--- config.mk ---
export PLATFORM = asap7
export DESIGN_NAME = alu_exec_unit
export DESIGN_NICKNAME = d
export VERILOG_FILES = /design/src/rtl/alu_exec_unit.sv
export SDC_FILE = /design/constraint.sdc
export NUM_CORES = 1
export LEC_CHECK = 0
export ABC_AREA = 1
export BUFFER_PORTS_ARGS = -buffer_cell BUFx2_ASAP7_75t_R
export CORE_ASPECT_RATIO = 1.75
export CORE_UTILIZATION = 63
export CORNER = TC
export CTS_CLUSTER_SIZE = 16
export DETAILED_ROUTE_END_ITERATION = 16
export GPL_ROUTABILITY_DRIVEN = 0
export PLACE_DENSITY = 0.92
export SYNTH_ARGS = -nofsm -noshare
export SYNTH_HDL_FRONTEND = slang
export SYNTH_SLANG_ARGS = --single-unit
--- constraint.sdc ---
# times in ps, capacitances in fF
create_clock -name clk -period 450 [get_ports clk]
set_input_delay 22.5 -clock clk [delete_from_list [all_inputs] [get_ports clk]]
set_output_delay 22.5 -clock clk [all_outputs]
set_load 2 [all_outputs]
--- src/rtl/alu_exec_unit.sv ---
// alu_exec_unit: registered ALU decode-and-execute stage with a valid/ready
// result register. Defining ALU_MUL_EN adds an iterative shift-add multiplier
// (MUL state, busy output, ALUControl code 1010); without it the unit is
// purely single-cycle and busy is tied low.
//
// state | meaning
// IDLE  | accepting requests whenever the result register is free or draining
// MUL   | multiplier iterating one bit per cycle, requests blocked
module alu_exec_unit #(
  parameter int DATA_WIDTH = 32,
  parameter int SHAMT_W    = $clog2(DATA_WIDTH)
) (
  input  logic                  clk,
  input  logic                  rst,
  input  logic                  flush,
  input  logic                  in_valid,
  output logic                  in_ready,
  input  logic [1:0]            ALUOp,
  input  logic [6:0]            opcode,
  input  logic [2:0]            fn3,
  input  logic [6:0]            fn7,
  input  logic [DATA_WIDTH-1:0] srcA,
  input  logic [DATA_WIDTH-1:0] srcB,
  output logic                  out_valid,
  input  logic                  out_ready,
  output logic [DATA_WIDTH-1:0] result,
  output logic                  zero,
  output logic [3:0]            ALUControl,
  output logic                  busy
);

  localparam logic [3:0] C_ADD  = 4'b0000;
  localparam logic [3:0] C_SUB  = 4'b0001;
  localparam logic [3:0] C_AND  = 4'b0010;
  localparam logic [3:0] C_OR   = 4'b0011;
  localparam logic [3:0] C_XOR  = 4'b0100;
  localparam logic [3:0] C_SLT  = 4'b0101;
  localparam logic [3:0] C_SLL  = 4'b0110;
  localparam logic [3:0] C_SRL  = 4'b0111;
  localparam logic [3:0] C_SRA  = 4'b1000;
  localparam logic [3:0] C_SLTU = 4'b1001;
`ifdef ALU_MUL_EN
  localparam logic [3:0] C_MUL  = 4'b1010;
`endif

  logic [3:0]            dec_ctrl;
  logic [DATA_WIDTH-1:0] alu_res;
  logic [SHAMT_W-1:0]    shamt;
  logic                  accept;

  // Only opcode[5] and fn7[5] steer the base decode; the rest is sunk here.
  logic unused_bits;
  assign unused_bits = ^{opcode[6], opcode[4:0], fn7[6], fn7[4:0]};

  assign shamt  = srcB[SHAMT_W-1:0];
  assign zero   = (result == '0);
  assign accept = in_valid & in_ready;

  // Main-decoder class plus funct fields to ALU control code.
  always_comb begin
    dec_ctrl = C_ADD;
    case (ALUOp)
      2'b01: begin
        case (fn3[2:1])
          2'b10:   dec_ctrl = C_SLT;
          2'b11:   dec_ctrl = C_SLTU;
          default: dec_ctrl = C_SUB;
        endcase
      end
      2'b10: begin
        case (fn3)
          3'b000:  dec_ctrl = (opcode[5] & fn7[5]) ? C_SUB : C_ADD;
          3'b001:  dec_ctrl = C_SLL;
          3'b010:  dec_ctrl = C_SLT;
          3'b011:  dec_ctrl = C_SLTU;
          3'b100:  dec_ctrl = C_XOR;
          3'b101:  dec_ctrl = fn7[5] ? C_SRA : C_SRL;
          3'b110:  dec_ctrl = C_OR;
          default: dec_ctrl = C_AND;
        endcase
`ifdef ALU_MUL_EN
        // M-extension encoding: only funct3=000 is supported, others fall back to add.
        if (opcode[5] && (fn7 == 7'b0000001)) begin
          dec_ctrl = (fn3 == 3'b000) ? C_MUL : C_ADD;
        end
`endif
      end
      default: dec_ctrl = C_ADD;
    endcase
  end

  // Single-cycle execute for every code except mul.
  always_comb begin
    alu_res = '0;
    case (dec_ctrl)
      C_ADD:   alu_res = srcA + srcB;
      C_SUB:   alu_res = srcA - srcB;
      C_AND:   alu_res = srcA & srcB;
      C_OR:    alu_res = srcA | srcB;
      C_XOR:   alu_res = srcA ^ srcB;
      C_SLT:   alu_res = {{(DATA_WIDTH-1){1'b0}}, ($signed(srcA) < $signed(srcB))};
      C_SLTU:  alu_res = {{(DATA_WIDTH-1){1'b0}}, (srcA < srcB)};
      C_SLL:   alu_res = srcA << shamt;
      C_SRL:   alu_res = srcA >> shamt;
      C_SRA:   alu_res = $unsigned($signed(srcA) >>> shamt);
      default: alu_res = '0;
    endcase
  end

`ifdef ALU_MUL_EN
  typedef enum logic {S_IDLE = 1'b0, S_MUL = 1'b1} state_t;

  state_t                state_q, state_d;
  logic                  dec_mul;
  logic                  mul_done;
  logic [SHAMT_W-1:0]    mul_cnt;
  logic [DATA_WIDTH-1:0] mcand, mplier, acc, acc_next;

  assign dec_mul  = (dec_ctrl == C_MUL);
  assign acc_next = acc + (mplier[0] ? mcand : '0);

  // State register.
  always_ff @(posedge clk or posedge rst) begin
    if (rst) state_q <= S_IDLE;
    else     state_q <= state_d;
  end

  // Next state, handshake and busy.
  always_comb begin
    state_d  = state_q;
    in_ready = 1'b0;
    busy     = 1'b0;
    mul_done = 1'b0;
    case (state_q)
      S_IDLE: begin
        in_ready = !out_valid | out_ready;
        if (in_valid && in_ready && dec_mul) state_d = S_MUL;
      end
      S_MUL: begin
        busy = 1'b1;
        if (mul_cnt == '0) begin
          mul_done = 1'b1;
          state_d  = S_IDLE;
        end
      end
      default: state_d = S_IDLE;
    endcase
    if (flush) state_d = S_IDLE;
  end

  // Result register and shift-add multiplier datapath.
  always_ff @(posedge clk or posedge rst) begin
    if (rst) begin
      out_valid  <= 1'b0;
      result     <= '0;
      ALUControl <= C_ADD;
      mul_cnt    <= '0;
      mcand      <= '0;
      mplier     <= '0;
      acc        <= '0;
    end else if (flush) begin
      out_valid <= 1'b0;
    end else if (accept) begin
      if (dec_mul) begin
        mcand     <= srcA;
        mplier    <= srcB;
        acc       <= '0;
        mul_cnt   <= SHAMT_W'(DATA_WIDTH - 1);
        out_valid <= 1'b0;
      end else begin
        result     <= alu_res;
        ALUControl <= dec_ctrl;
        out_valid  <= 1'b1;
      end
    end else if (busy) begin
      acc    <= acc_next;
      mcand  <= mcand << 1;
      mplier <= mplier >> 1;
      if (mul_done) begin
        result     <= acc_next;
        ALUControl <= C_MUL;
        out_valid  <= 1'b1;
      end else begin
        mul_cnt <= mul_cnt - 1'b1;
      end
    end else if (out_ready) begin
      out_valid <= 1'b0;
    end
  end
`else
  assign in_ready = !out_valid | out_ready;
  assign busy     = 1'b0;

  // Result register: load on accept, drop on consume, kill on flush.
  always_ff @(posedge clk or posedge rst) begin
    if (rst) begin
      out_valid  <= 1'b0;
      result     <= '0;
      ALUControl <= C_ADD;
    end else if (flush) begin
      out_valid <= 1'b0;
    end else if (accept) begin
      result     <= alu_res;
      ALUControl <= dec_ctrl;
      out_valid  <= 1'b1;
    end else if (out_ready) begin
      out_valid <= 1'b0;
    end
  end
`endif

endmodule

# == Word-level counts from Yosys, hierarchy flattened ==
# Index checks and enable logic that the tools add are counted.
# classes
mul,0
add_sub_neg,2
shifts,3
bitwise,7
n_eq_ne,19
div,0
reduce_logical,6
muxes,9
n_lt_le_gt_ge,2
# op_table
op,n
one-hot mux 32 bit (10 select lines),1
less-than comparator 32 bit,2
adder 32 bit,1
AND 32 bit,1
zero test 32 bit,1
OR 32 bit,1
left shift 32 x 5 -> 32 bit,1
>> shifter 32 x 5 -> 32 bit,1
>>> shifter 32 x 5 -> 32 bit,1
subtractor 32 bit,1
bitwise XOR 32 bit,1
one-hot mux 4 bit (7 select lines),1
== test 4 x 3 -> 1 bit (second input constant),4
one-hot mux 4 bit (2 select lines),2
== test 3 bit (second input constant),3
== test 4 x 2 -> 1 bit (second input constant),2
== test 4 bit (second input constant),2
== test 2 bit (second input constant),3
== test 3 x 2 -> 1 bit (second input constant),2
== test 4 x 1 -> 1 bit (second input constant),1
zero test 4 bit,1
2-to-1 mux 1 bit,4
2-to-1 mux 4 bit,1
== test 3 x 1 -> 1 bit (second input constant),1
8 further kinds,9
# totals
latchBits,0
ram_bits,0
inputBits,88
mem_count,0
elab_cells,51
rom_bits,0
register_bits,37

# == Depth between registers and ports, before layout ==
# Gate-level depths: netlist of the first run.
# logic_depth
ltp_word,6
ltp_mapped,15
ltp_nobuf,14

# == Least setup slack after synthesis of the first run ==
# No wires, ideal clock.
# synth_path
path_kind,input -> register
startpoint,in srcB[0]
endpoint,reg result[16]
arrival_ps,327.2
stages,13
path_buffers,1
slack_ps,98.8
path_cell_list,BUFx2 NAND2x1 INVx1 FAx1 INVx1 NAND2x1 AOI21x1 NAND3x1 NAND2x1 AO21x1 XOR2x2 OA21x2 AOI21x1
# synth_via
elab_chain_len,2
elab_cells_between_ends,6
# synth_rtl
item,line,source
from (decl),23,"input logic [DATA_WIDTH-1:0] srcB,"
"subtractor 32 bit, or another cell as far along",97,C_SUB: alu_res = srcA - srcB;
one-hot mux 32 bit (10 select lines) *,95,case (dec_ctrl)
to (signal assigned),203,result <= alu_res;
to (decl),26,"output logic [DATA_WIDTH-1:0] result,"
# Every way passes the cells marked *; elsewhere a longest branch is shown, timed or not.
# A chain may end at the register's enable or synchronous reset.

# == Worst setup path after layout of the first run ==
# layout_path
startpoint,in srcB[1]
endpoint,reg result[5]
# The elaborated chain is that of the path after synthesis.

==> impl_metrics.json, run 1 <==
{
  "ir_drop_mv": 2.25,
  "die_w_microns": 15.7,
  "async_flop_share": 1.00,
  "rr_worst_depth": 10,
  "power_density_mw_per_mm2": 3960,
  "die_h_microns": 25.9,
  "dp_hpwl_microns": 5580,
  "row_count": 88,
  "yosys.area_share.simple": 0.371,
  "grt_use_total": 0.188,
  "numCtsBuffers": 5,
  "min_path_type": "primary input to register",
  "ys_types": 44,
  "nNetsFinal": 2199,
  "cap_violations": 0,
  "drv_slew": 0,
  "first_pass_iters": 4,
  "areaGrowthSynthToFinish_pct": 5.31,
  "antenna_cells": 0,
  "dieArea_sq_um": 406,
  "wirelength_microns": 6430,
  "leakagePower_nw": 158,
  "coreArea_sq_um": 323,
  "fmax_ghz": 2.74,
  "synth.area.top_cells": "AOI21x1 (16%), NAND2x1 (13%), NOR2x1 (12%)",
  "clk_pin_slew_ps": 17,
  "wl_m4_microns": 729,
  "avgSynthCellArea_sq_um": 0.101,
  "clkSinkCount": 37,
  "fin_skew_ps": 2.56,
  "ant_nets": 0,
  "reg2reg_from": "out_valid",
  "cp-start-kind": "primary input",
  "fin_util": 0.670,
  "status": "completed",
  "drive_gt1_frac": 0.199,
  "wl_m2_microns": 1420,
  "rrSetupSlack_ps": 111,
  "drc_errors": 0,
  "ys_seq_area_frac": 0.0682,
  "ys_seq_elements": 37,
  "port_buffers": 114,
  "cts_tree": "done",
  "synth_comb_area_leader": "compound AO/OA/AOI/OAI gates",
  "synthAdderAreaFrac": 0.00390,
  "post-route-min-period_ps": 365,
  "synth_top_area_frac": 0.156,
  "overflow": 0,
  "clock_latency_ps": 49,
  "drt_iter0_markers": 436,
  "relSlewSlack": 0.337,
  "synthXorXnorAreaFrac": 0.0514,
  "whs_path_depth": 3,
  "synthesis.area_sq_um": 206,
  "post_cts_resized": 0,
  "start_util": 0.636,
  "cp_max_fo": 44,
  "synth_flop_cell": "DFFASRHQNx1",
  "wl_per_cell_microns": 2.81,
  "worstHoldStart": "out_ready",
  "layout_common_cells": "NAND2x1 (307), NOR2x1 (291), AOI21x1 (276), INVx1 (219), OAI21x1 (202)",
  "synth-compound-area-share": 0.410,
  "hold_viol": 0,
  "r2r-end": "result[19]",
  "netlist_instances": 2029,
  "tns_ps": 0,
  "cp_data_arrival_time_ps": 395,
  "endpoint_kind": "register",
  "synth_top_area_cell": "AOI21x1",
  "cp.required_ps": 480,
  "crit_type": "primary input to register",
  "hold_end": "out_valid",
  "worstMarginPinSlew_ps": 212,
  "vias": 18887,
  "fillCellCount": 1573,
  "grt_pass1_vias": 17462,
  "setup_viol": 0,
  "h-tree-depth": 2,
  "final_common_cell": "NAND2x1",
  "rsz0062_at_grt": "false",
  "cts_root_buf": "BUFx8",
  "clock_path_buffers": 2,
  "grt_pass1_wl_microns": 9400,
  "pin_count": 128,
  "wl_m3_microns": 3380,
  "ys_warn_count": 1,
  "viasPerCell": 8.26,
  "fin_crit_sh": 0.811,
  "grt_start_max_net_pins": 64
}
## registers in the layout (all words and copies together) (netlist names)
name / count
result: 32
out_valid: 1
ALUControl: 4
## critical path, cell delays in order
cell      delay [ps]
BUFx2             54
INVx2             21
BUFx6f            36
AO21x1            44
AO21x1            26
NAND2x1           24
AOI21x1           16
NOR2x1            20
INVx1             13
NAND2x1           17
AOI211x1          40
AOI21x1           21
## cells in the mapped netlist, types with 2 or more instances
| library cell | instances |
|---|---|
| OA211x2 | 3 |
| NOR2x2 | 11 |
| AND3x1 | 30 |
| AO221x1 | 6 |
| NOR3x1 | 20 |
| AOI22x1 | 10 |
| BUFx2 | 95 |
| OR3x1 | 27 |
| XOR2x2 | 44 |
| NAND3x1 | 26 |
| BUFx3 | 10 |
| OAI21x1 | 202 |
| OAI22x1 | 8 |
| OR4x1 | 2 |
| XNOR2x2 | 22 |
| NOR2x1 | 291 |
| MAJx2 | 3 |
| OA21x2 | 72 |
| NAND2x2 | 6 |
| AOI221x1 | 3 |
| AO21x1 | 154 |
| AND2x2 | 70 |
| AND4x1 | 13 |
| AOI211x1 | 13 |
| BUFx6f | 6 |
| OR2x2 | 11 |
| INVx3 | 3 |
| DFFASRHQNx1 | 37 |
| INVx2 | 7 |
| OA22x2 | 2 |
| AOI21x1 | 276 |
| AND5x1 | 2 |
| AO22x1 | 4 |
| FAx1 | 2 |
| INVx1 | 223 |
| NAND2x1 | 307 |
## where the power goes
group	internal, W	switching (W)
combinational	0.000225	0.000423
sequential	0.000116	0.0000127
clock	0.0000413	0.0000415
## logic make-up after synthesis
logic type               after synthesis
AO/OA/AOI/OAI                        754
flip-flops                            37
XOR/XNOR                              66
adder cells (fa/ha/maj)                5
buffers and inverters                348
AND/OR/NAND/NOR                      817
other                                  2
## routing by layer
metal | GRT usage | part of all wire
M5 | 0.147 | 0.13
M4 | 0.0292 | 0.11
M7 | 0.0106 | 0.0064
M2 | 0.305 | 0.22
M3 | 0.422 | 0.53
M6 | 0.000157 | 0.0012
## through the flow
step                      hold slack (ps)  std cells  setup slack (ps)  power, W  instance area (sq um)
final                                2.88       2286              84.9  0.000859                    217
after global routing                 3.00       2286              93.7  0.000879                    217
after CTS                           0.940       2285               108  0.000846                    217
after detailed placement             55.0       2277              50.6  0.000765                    216
after global placement               53.2       2277              56.3  0.000755                    216
after floorplan                      37.0       2065              98.8  0.000650                    207
## how the worst max path moves through the flow
stage,from,end
2_1_floorplan,srcB[0],result[16]
3_3_place_gp,fn3[1],result[29]
3_5_place_dp,fn3[1],result[29]
4_1_cts,fn3[2],result[10]
5_1_grt,fn3[1],result[29]
6_report,srcB[1],result[5]
## cell type report
cell class | instances | area, sq um | area share
Multi-Input combinational cell | 1642 | 172 | 0.794
Sequential cell | 37 | 14.0 | 0.0647
Timing Repair Buffer | 151 | 12.2 | 0.0562
Inverter | 234 | 10.5 | 0.0486
Tap cell | 176 | 5.13 | 0.0237
Tie cell | 38 | 1.66 | 0.00767
Clock buffer | 5 | 0.875 | 0.00404
Clock inverter | 3 | 0.262 | 0.00121
## timing repair
item / CTS / global route
setup buffers: 0 / 0
endpoints found under the hold margin: 0 / 1
hold buffers: 0 / 1
Note: power is estimated with default switching activity, not from simulation.
==> run 2: changes to the inputs <==
ABC_AREA = 0   (was 1)
CORE_UTILIZATION = 56   (was 63)
PLACE_DENSITY = 0.88   (was 0.92)
clock period = 290 ps   (was 450 ps; I/O delays follow)
==> run 2 against run 1 <==
  * The flow now finishes with violations (negative setup slack)
  * Non-clock buffer count rose by 440
  * Combinational power rose by 70%
  * Power rose by 69%
  * Cell count fell by 0.66%
  * Critical path depth rose by 2
  * Cell area rose by 4.8%
  * Sequential power rose by 66%
  * Setup slack got worse by 120 ps
  * Register-to-register slack got worse by 130 ps
  * Clock power rose by 68%
  * First-iteration DRC count rose by 96%
  * Core utilization rose by 9.3 points
  * Critical endpoint is now result[0]
  * Largest cell class unchanged
  * Highest routed layer unchanged
==> impl_metrics.json, run 2 <==
{
  "status": "complete, but fails checks",
  "violations": "negative setup slack",
  "fmax_ghz": 3.09,
  "cp_max_fo": 3,
  "ir_drop_mv": 3.69,
  "synthAdderAreaFrac": 0.0527,
  "post-route-min-period_ps": 324,
  "first_pass_iters": 5,
  "viasPerCell": 9.15,
  "leakagePower_nw": 206,
  "wl_per_cell_microns": 3.31,
  "cp-start-kind": "primary input",
  "rsz0062_at_grt": "true",
  "vias": 20776,
  "worstMarginPinSlew_ps": 128,
  "fillCellCount": 1074,
  "synth.area.top_cells": "AO21x1 (11%), OA211x2 (9.7%), DFFASRHQNx1 (8.3%)",
  "clk_pin_slew_ps": 17,
  "synth-compound-area-share": 0.424,
  "netlist_top_cells_count": "AO21x1 (209), OA211x2 (141), INVx1 (140)",
  "ys_types": 44,
  "p_clk_frac": 0.095,
  "pin_count": 128,
  "numCtsBuffers": 5,
  "largest_reg_flops": 32,
  "ys_seq_area_frac": 0.0827,
  "async_flop_share": 1.00,
  "grt_use_total": 0.219,
  "areaGrowthSynthToFinish_pct": 34.0,
  "min_path_type": "primary input to async pin",
  "endpoint_kind": "register",
  "synth_top_area_cell": "AO21x1",
  "synth_top_area_frac": 0.108,
  "antenna_cells": 0,
  "crit_type": "primary input to register",
  "top_register": "result",
  "dp_slack_ps": -91.3,
  "setup_ws_ps": -33.5,
  "wirelength_microns": 7520,
  "cts_root_buf": "BUFx8",
  "start_util": 0.570,
  "wl_m2_microns": 1560,
  "layout_common_cells": "BUFx3 (388), AO21x1 (205), OA211x2 (141), INVx1 (126), AND2x2 (118)",
  "grt_pass1_wl_microns": 10200,
  "fin_crit_sh": 1.12,
  "pwr-share-comb": 0.758,
  "nNetsFinal": 2192,
  "dr.max_layer_used": "M7",
  "drive_gt1_frac": 0.576,
  "clock_latency_ps": 49,
  "power_density_mw_per_mm2": 6400,
  "drc_errors": 0,
  "reg2reg_from": "out_valid",
  "swShare": 0.437,
  "register_area_sq_um": 14.0,
  "die_h_microns": 25.0,
  "avgSynthCellArea_sq_um": 0.106,
  "dieArea_sq_um": 379,
  "sequentialPowerShare": 0.146,
  "ys_warn_count": 1,
  "grt_start_max_net_pins": 39,
  "ys_seq_elements": 37,
  "grt_pass1_vias": 18300,
  "hold_viol": 0,
  "synth_most_common_cell": "AO21x1",
  "synth_comb_area_leader": "compound AO/OA/AOI/OAI gates",
  "fin_util": 0.763,
  "fin_skew_ps": 1.76,
  "multiInputGateArea_sq_um": 142,
  "wl_m4_microns": 1210,
  "ant_nets": 0,
  "reg_top3": "result x32, ALUControl x4, out_valid x1",
  "totalPowerFinal_w": 0.00146,
  "final_common_cell": "BUFx3",
  "port_buffers": 114,
  "h-tree-depth": 2,
  "wl_m3_microns": 3640,
  "clkSinkCount": 37,
  "rr_worst_depth": 10,
  "overflow": 0,
  "clock_path_buffers": 2,
  "netlist_instances": 1598,
  "cp.required_ps": 334,
  "die_w_microns": 15.2,
  "cp_data_arrival_time_ps": 367,
  "cts_tree": "done",
  "coreArea_sq_um": 298,
  "synthXorXnorAreaFrac": 0.0747,
  "setup_viol": 28,
  "cap_violations": 0,
  "dp_hpwl_microns": 5490,
  "relSlewSlack": 0.600,
  "drt_iter0_markers": 853,
  "synth_flop_cell": "DFFASRHQNx1",
  "synthesis.area_sq_um": 170,
  "p_int_w": 0.000820,
  "yosys.area_share.simple": 0.271,
  "row_count": 84,
  "rrSetupSlack_ps": -16,
  "power_switching_w": 0.000635,
  "drv_slew": 0,
  "r2r-end": "result[6]"
}
==> run 2: cell types whose count changed in the layout (fill, tap and decap cells not counted), moves of 62 or more <==
cell and delta:
MAJx2 +62, AOI21x1 -236, NAND2x1 -197, INVx1 -93, OAI21x1 -178, BUFx3 +362, NOR2x1 -233, OA211x2 +138
==> run 2: worst max-delay path, cell delays in order <==
cell and delay [ps]:
BUFx12f 13, INVx5 6, AND2x4 19, FAx1 25
INVx1 20, MAJx2 32, AO211x2 32, NAND3x2 17
AO211x2 35, AO21x2 25, AO221x1 36, AOI21x1 16
OR4x1 39, AO32x1 32
==> run 2: power groups by stage <==
stage	clock, W	sequential (W)	combinational [W]
3_5_place_dp	0	0.000215	0.00101
2_1_floorplan	0	0.000206	0.000693
3_3_place_gp	0	0.000214	0.000983
6_report	0.000139	0.000213	0.00110
5_1_grt	0.000140	0.000214	0.00111
4_1_cts	0.000136	0.000212	0.00104
==> run 2: cell type report <==
cell class	instances	area share
sequential	37	0.0617
clock inverter	2	0.000642
tap	168	0.0216
tie	38	0.00732
timing repair buffer	591	0.253
clock buffer	6	0.00475
multi-input combinational	1288	0.623
inverter	141	0.0284
==> run 2: cell families (layout without fill, tap and decap cells) <==
kind of cell / Yosys count / after routing
AOI/OAI and AO/OA: 635 / 636
and+or+nand+nor: 506 / 506
buffers and inverters: 272 / 740
xor gates and xnor gates: 79 / 79
adders and majority gates: 67 / 67
DFF: 37 / 37
other: 2 / 38
==> run 2: per-layer routing <==
metal / track usage / vias up
M1: - / 6743
M2: 0.360 / 10111
M3: 0.475 / 2924
M4: 0.0555 / 912
M5: 0.164 / 65
M6: 0.00474 / 21
M7: 0.0152 / -
==> run 2: timing repair <==
action	4_1_cts	5_1_grt
hold buffers	2	0
resized for setup	103	39
pin swaps	61	63
setup buffers	25	8
cloned	7	0
endpoints found under the setup margin	32	33
endpoints found under the hold margin	1	0
==> run 2: stage by stage <==
step | hold slack [ps] | cell area (sq um) | instances | setup TNS [ps]
final | 0.485 | 227 | 2271 | -533
after global routing | 1.76 | 227 | 2271 | -588
after detailed placement | 44.2 | 216 | 2222 | -2549
after global placement | 44.2 | 216 | 2222 | -2334
after floorplan | 24.6 | 174 | 1634 | -1243
after CTS | 1.86 | 225 | 2264 | -319
==> run 2: how the worst max path moves through the flow <==
stage          slack (ps)  startpoint    endpoint
6_report              -34     srcA[0]   result[0]
2_1_floorplan         -82     srcB[0]  result[28]
5_1_grt               -36     srcA[0]  result[28]
4_1_cts               -26     srcA[0]  result[25]
3_3_place_gp          -85     srcB[1]  result[21]
3_5_place_dp          -91     srcB[1]  result[27]
==> run 3: changes to the inputs <==
clock period = 270 ps   (was 290 ps; I/O delays follow)
==> run 3 against run 2 <==
  * The flow still finishes with violations (negative setup slack)
  * Combinational power up 9%
  * Critical path depth unchanged
  * Via count up 0.52%
  * Clock skew up 0.85 ps
  * Cell count up 0.88%
  * Cell area up 1.2%
  * Hold slack better by 5.5 ps
  * Register-to-register slack worse by 28 ps
  * Clock power up 4%
  * Sequential share of layout area down 0.072 points
  * Critical endpoint is now result[28]
==> impl_metrics.json, run 3 (synthesized netlist as in run 2, its figures left out) <==
{
  "drive_gt1_frac": 0.585,
  "setup_ws_ps": -54.2,
  "cap_violations": 0,
  "numCtsBuffers": 5,
  "cts_root_buf": "BUFx8",
  "ant_nets": 0,
  "layout_common_cells": "BUFx3 (404), AO21x1 (203), OA211x2 (141), INVx1 (128), AND2x2 (117)",
  "r2r-end": "result[30]",
  "port_buffers": 114,
  "fillCellCount": 1094,
  "grt_pass1_vias": 18564,
  "status": "complete, but fails checks",
  "fin_crit_sh": 1.20,
  "wl_per_cell_microns": 3.20,
  "wirelength_microns": 7320,
  "leakagePower_nw": 208,
  "reg2reg_from": "out_valid",
  "ir_drop_mv": 3.30,
  "rrSetupSlack_ps": -45,
  "tns_ps": -1159,
  "hold_viol": 0,
  "endpoint_kind": "register",
  "cp-start-kind": "primary input",
  "crit_type": "primary input to register",
  "post-route-min-period_ps": 324,
  "cts_tree": "done",
  "viasPerCell": 9.12,
  "drt_iter0_markers": 711,
  "drv_slew": 0,
  "violations": "negative setup slack",
  "fin_skew_ps": 2.61,
  "final_common_cell": "BUFx3",
  "worstMarginPinSlew_ps": 137,
  "reg_top3": "result x32, ALUControl x4, out_valid x1",
  "min_path_type": "primary input to register",
  "coreArea_sq_um": 298,
  "h-tree-depth": 2,
  "die_w_microns": 15.2,
  "dp_hpwl_microns": 5450,
  "pin_count": 128,
  "top_register": "result",
  "cp_data_arrival_time_ps": 368,
  "grt_pass1_wl_microns": 10300,
  "clock_path_buffers": 2,
  "relSlewSlack": 0.572,
  "start_util": 0.570,
  "whs_path_depth": 3,
  "hold_end": "out_valid",
  "overflow": 0,
  "drc_errors": 0,
  "grt_use_total": 0.221,
  "power_density_mw_per_mm2": 6840,
  "worstHoldStart": "in_valid",
  "row_count": 84,
  "clock_latency_ps": 50,
  "areaGrowthSynthToFinish_pct": 35.6,
  "dieArea_sq_um": 379,
  "rsz0062_at_grt": "true",
  "setup_viol": 32,
  "vias": 20883,
  "die_h_microns": 25.0,
  "largest_reg_flops": 32,
  "clk_pin_slew_ps": 18,
  "first_pass_iters": 7,
  "cp_max_fo": 3,
  "nNetsFinal": 2212,
  "cp.required_ps": 314,
  "rr_worst_depth": 8,
  "clkSinkCount": 37,
  "totalPowerFinal_w": 0.00157,
  "fmax_ghz": 3.08,
  "antenna_cells": 0,
  "grt_start_max_net_pins": 39
}
-- run 3: changes by cell type in the layout (fill, tap and decap cells not counted), sizes merged --
cell / previous run / this run
BUF: 597 / 616
INV: 143 / 144
NAND2: 118 / 119
OA31: 8 / 7
-- run 3: layout make-up --
cell class / instances / area [sq um] / share of cell area
multi-input combinational: 1288 / 142 / 0.619
timing repair buffer: 611 / 59.4 / 0.259
sequential: 37 / 14.0 / 0.0610
inverter: 141 / 6.49 / 0.0282
tap: 168 / 4.90 / 0.0213
tie: 38 / 1.66 / 0.00723
clock buffer: 5 / 0.875 / 0.00381
clock inverter: 3 / 0.262 / 0.00114
-- run 3: repair_timing --
action | in CTS | in global routing
gates resized for setup | 99 | 69
setup buffers | 30 | 14
hold buffers | 3 | 0
endpoints found under the setup margin | 35 | 37
hold endpoints to repair | 5 | 0
pin swaps | 90 | 81
cloned | 5 | 3
-- run 3: where the power goes --
part	internal [W]	switching [W]	total, W
logic	0.000620	0.000580	0.00120
registers	0.000193	0.0000338	0.000227
clock network	0.0000691	0.0000764	0.000145
total	0.000882	0.000690	0.00157
-- run 3: worst max-delay path: stages --
cell and delay, ps:
BUFx12f 13, INVx4 6, AND2x4 20, FAx1 26, INVx1 21, MAJx2 32, AO211x2 32, NAND3x2 17
AO211x2 34, AO21x2 27, AO221x1 36, XNOR2x2 38, AO221x1 31, OA21x2 18
-- run 3: worst max-delay path by stage --
stage | slack [ps] | end | start | depth (start not counted)
floorplan | -101 | result[28] | srcB[0] | 14
global placement | -106 | result[21] | srcB[0] | 13
detailed placement | -114 | result[21] | srcB[1] | 12
CTS | -49 | result[24] | srcB[0] | 13
global route | -56 | result[28] | srcA[0] | 14
finish | -54 | result[28] | srcA[0] | 14
-- run 3: layer usage --
| metal | vias up | share of wire | GRT usage | wire (microns) |
|---|---|---|---|---|
| M1 | 6780 | - | - | - |
| M2 | 10208 | 0.22 | 0.373 | 1590 |
| M3 | 2900 | 0.48 | 0.475 | 3490 |
| M4 | 884 | 0.16 | 0.0592 | 1180 |
| M5 | 75 | 0.13 | 0.159 | 918 |
| M6 | 36 | 0.0055 | 0.00288 | 40 |
| M7 | - | 0.014 | 0.0147 | 100 |
-- run 3: through the flow --
stage                     std cells  setup slack, ps   util  area [sq um]  hold WS [ps]
final                          2291            -54.2  0.772           230          5.99
after global routing           2291            -56.3  0.772           230          6.17
after CTS                      2277            -48.7  0.759           226          4.62
after detailed placement       2232             -114  0.731           217          42.7
after global placement         2232             -106  0.731           217          42.5
after floorplan                1634             -101      -           174          23.6
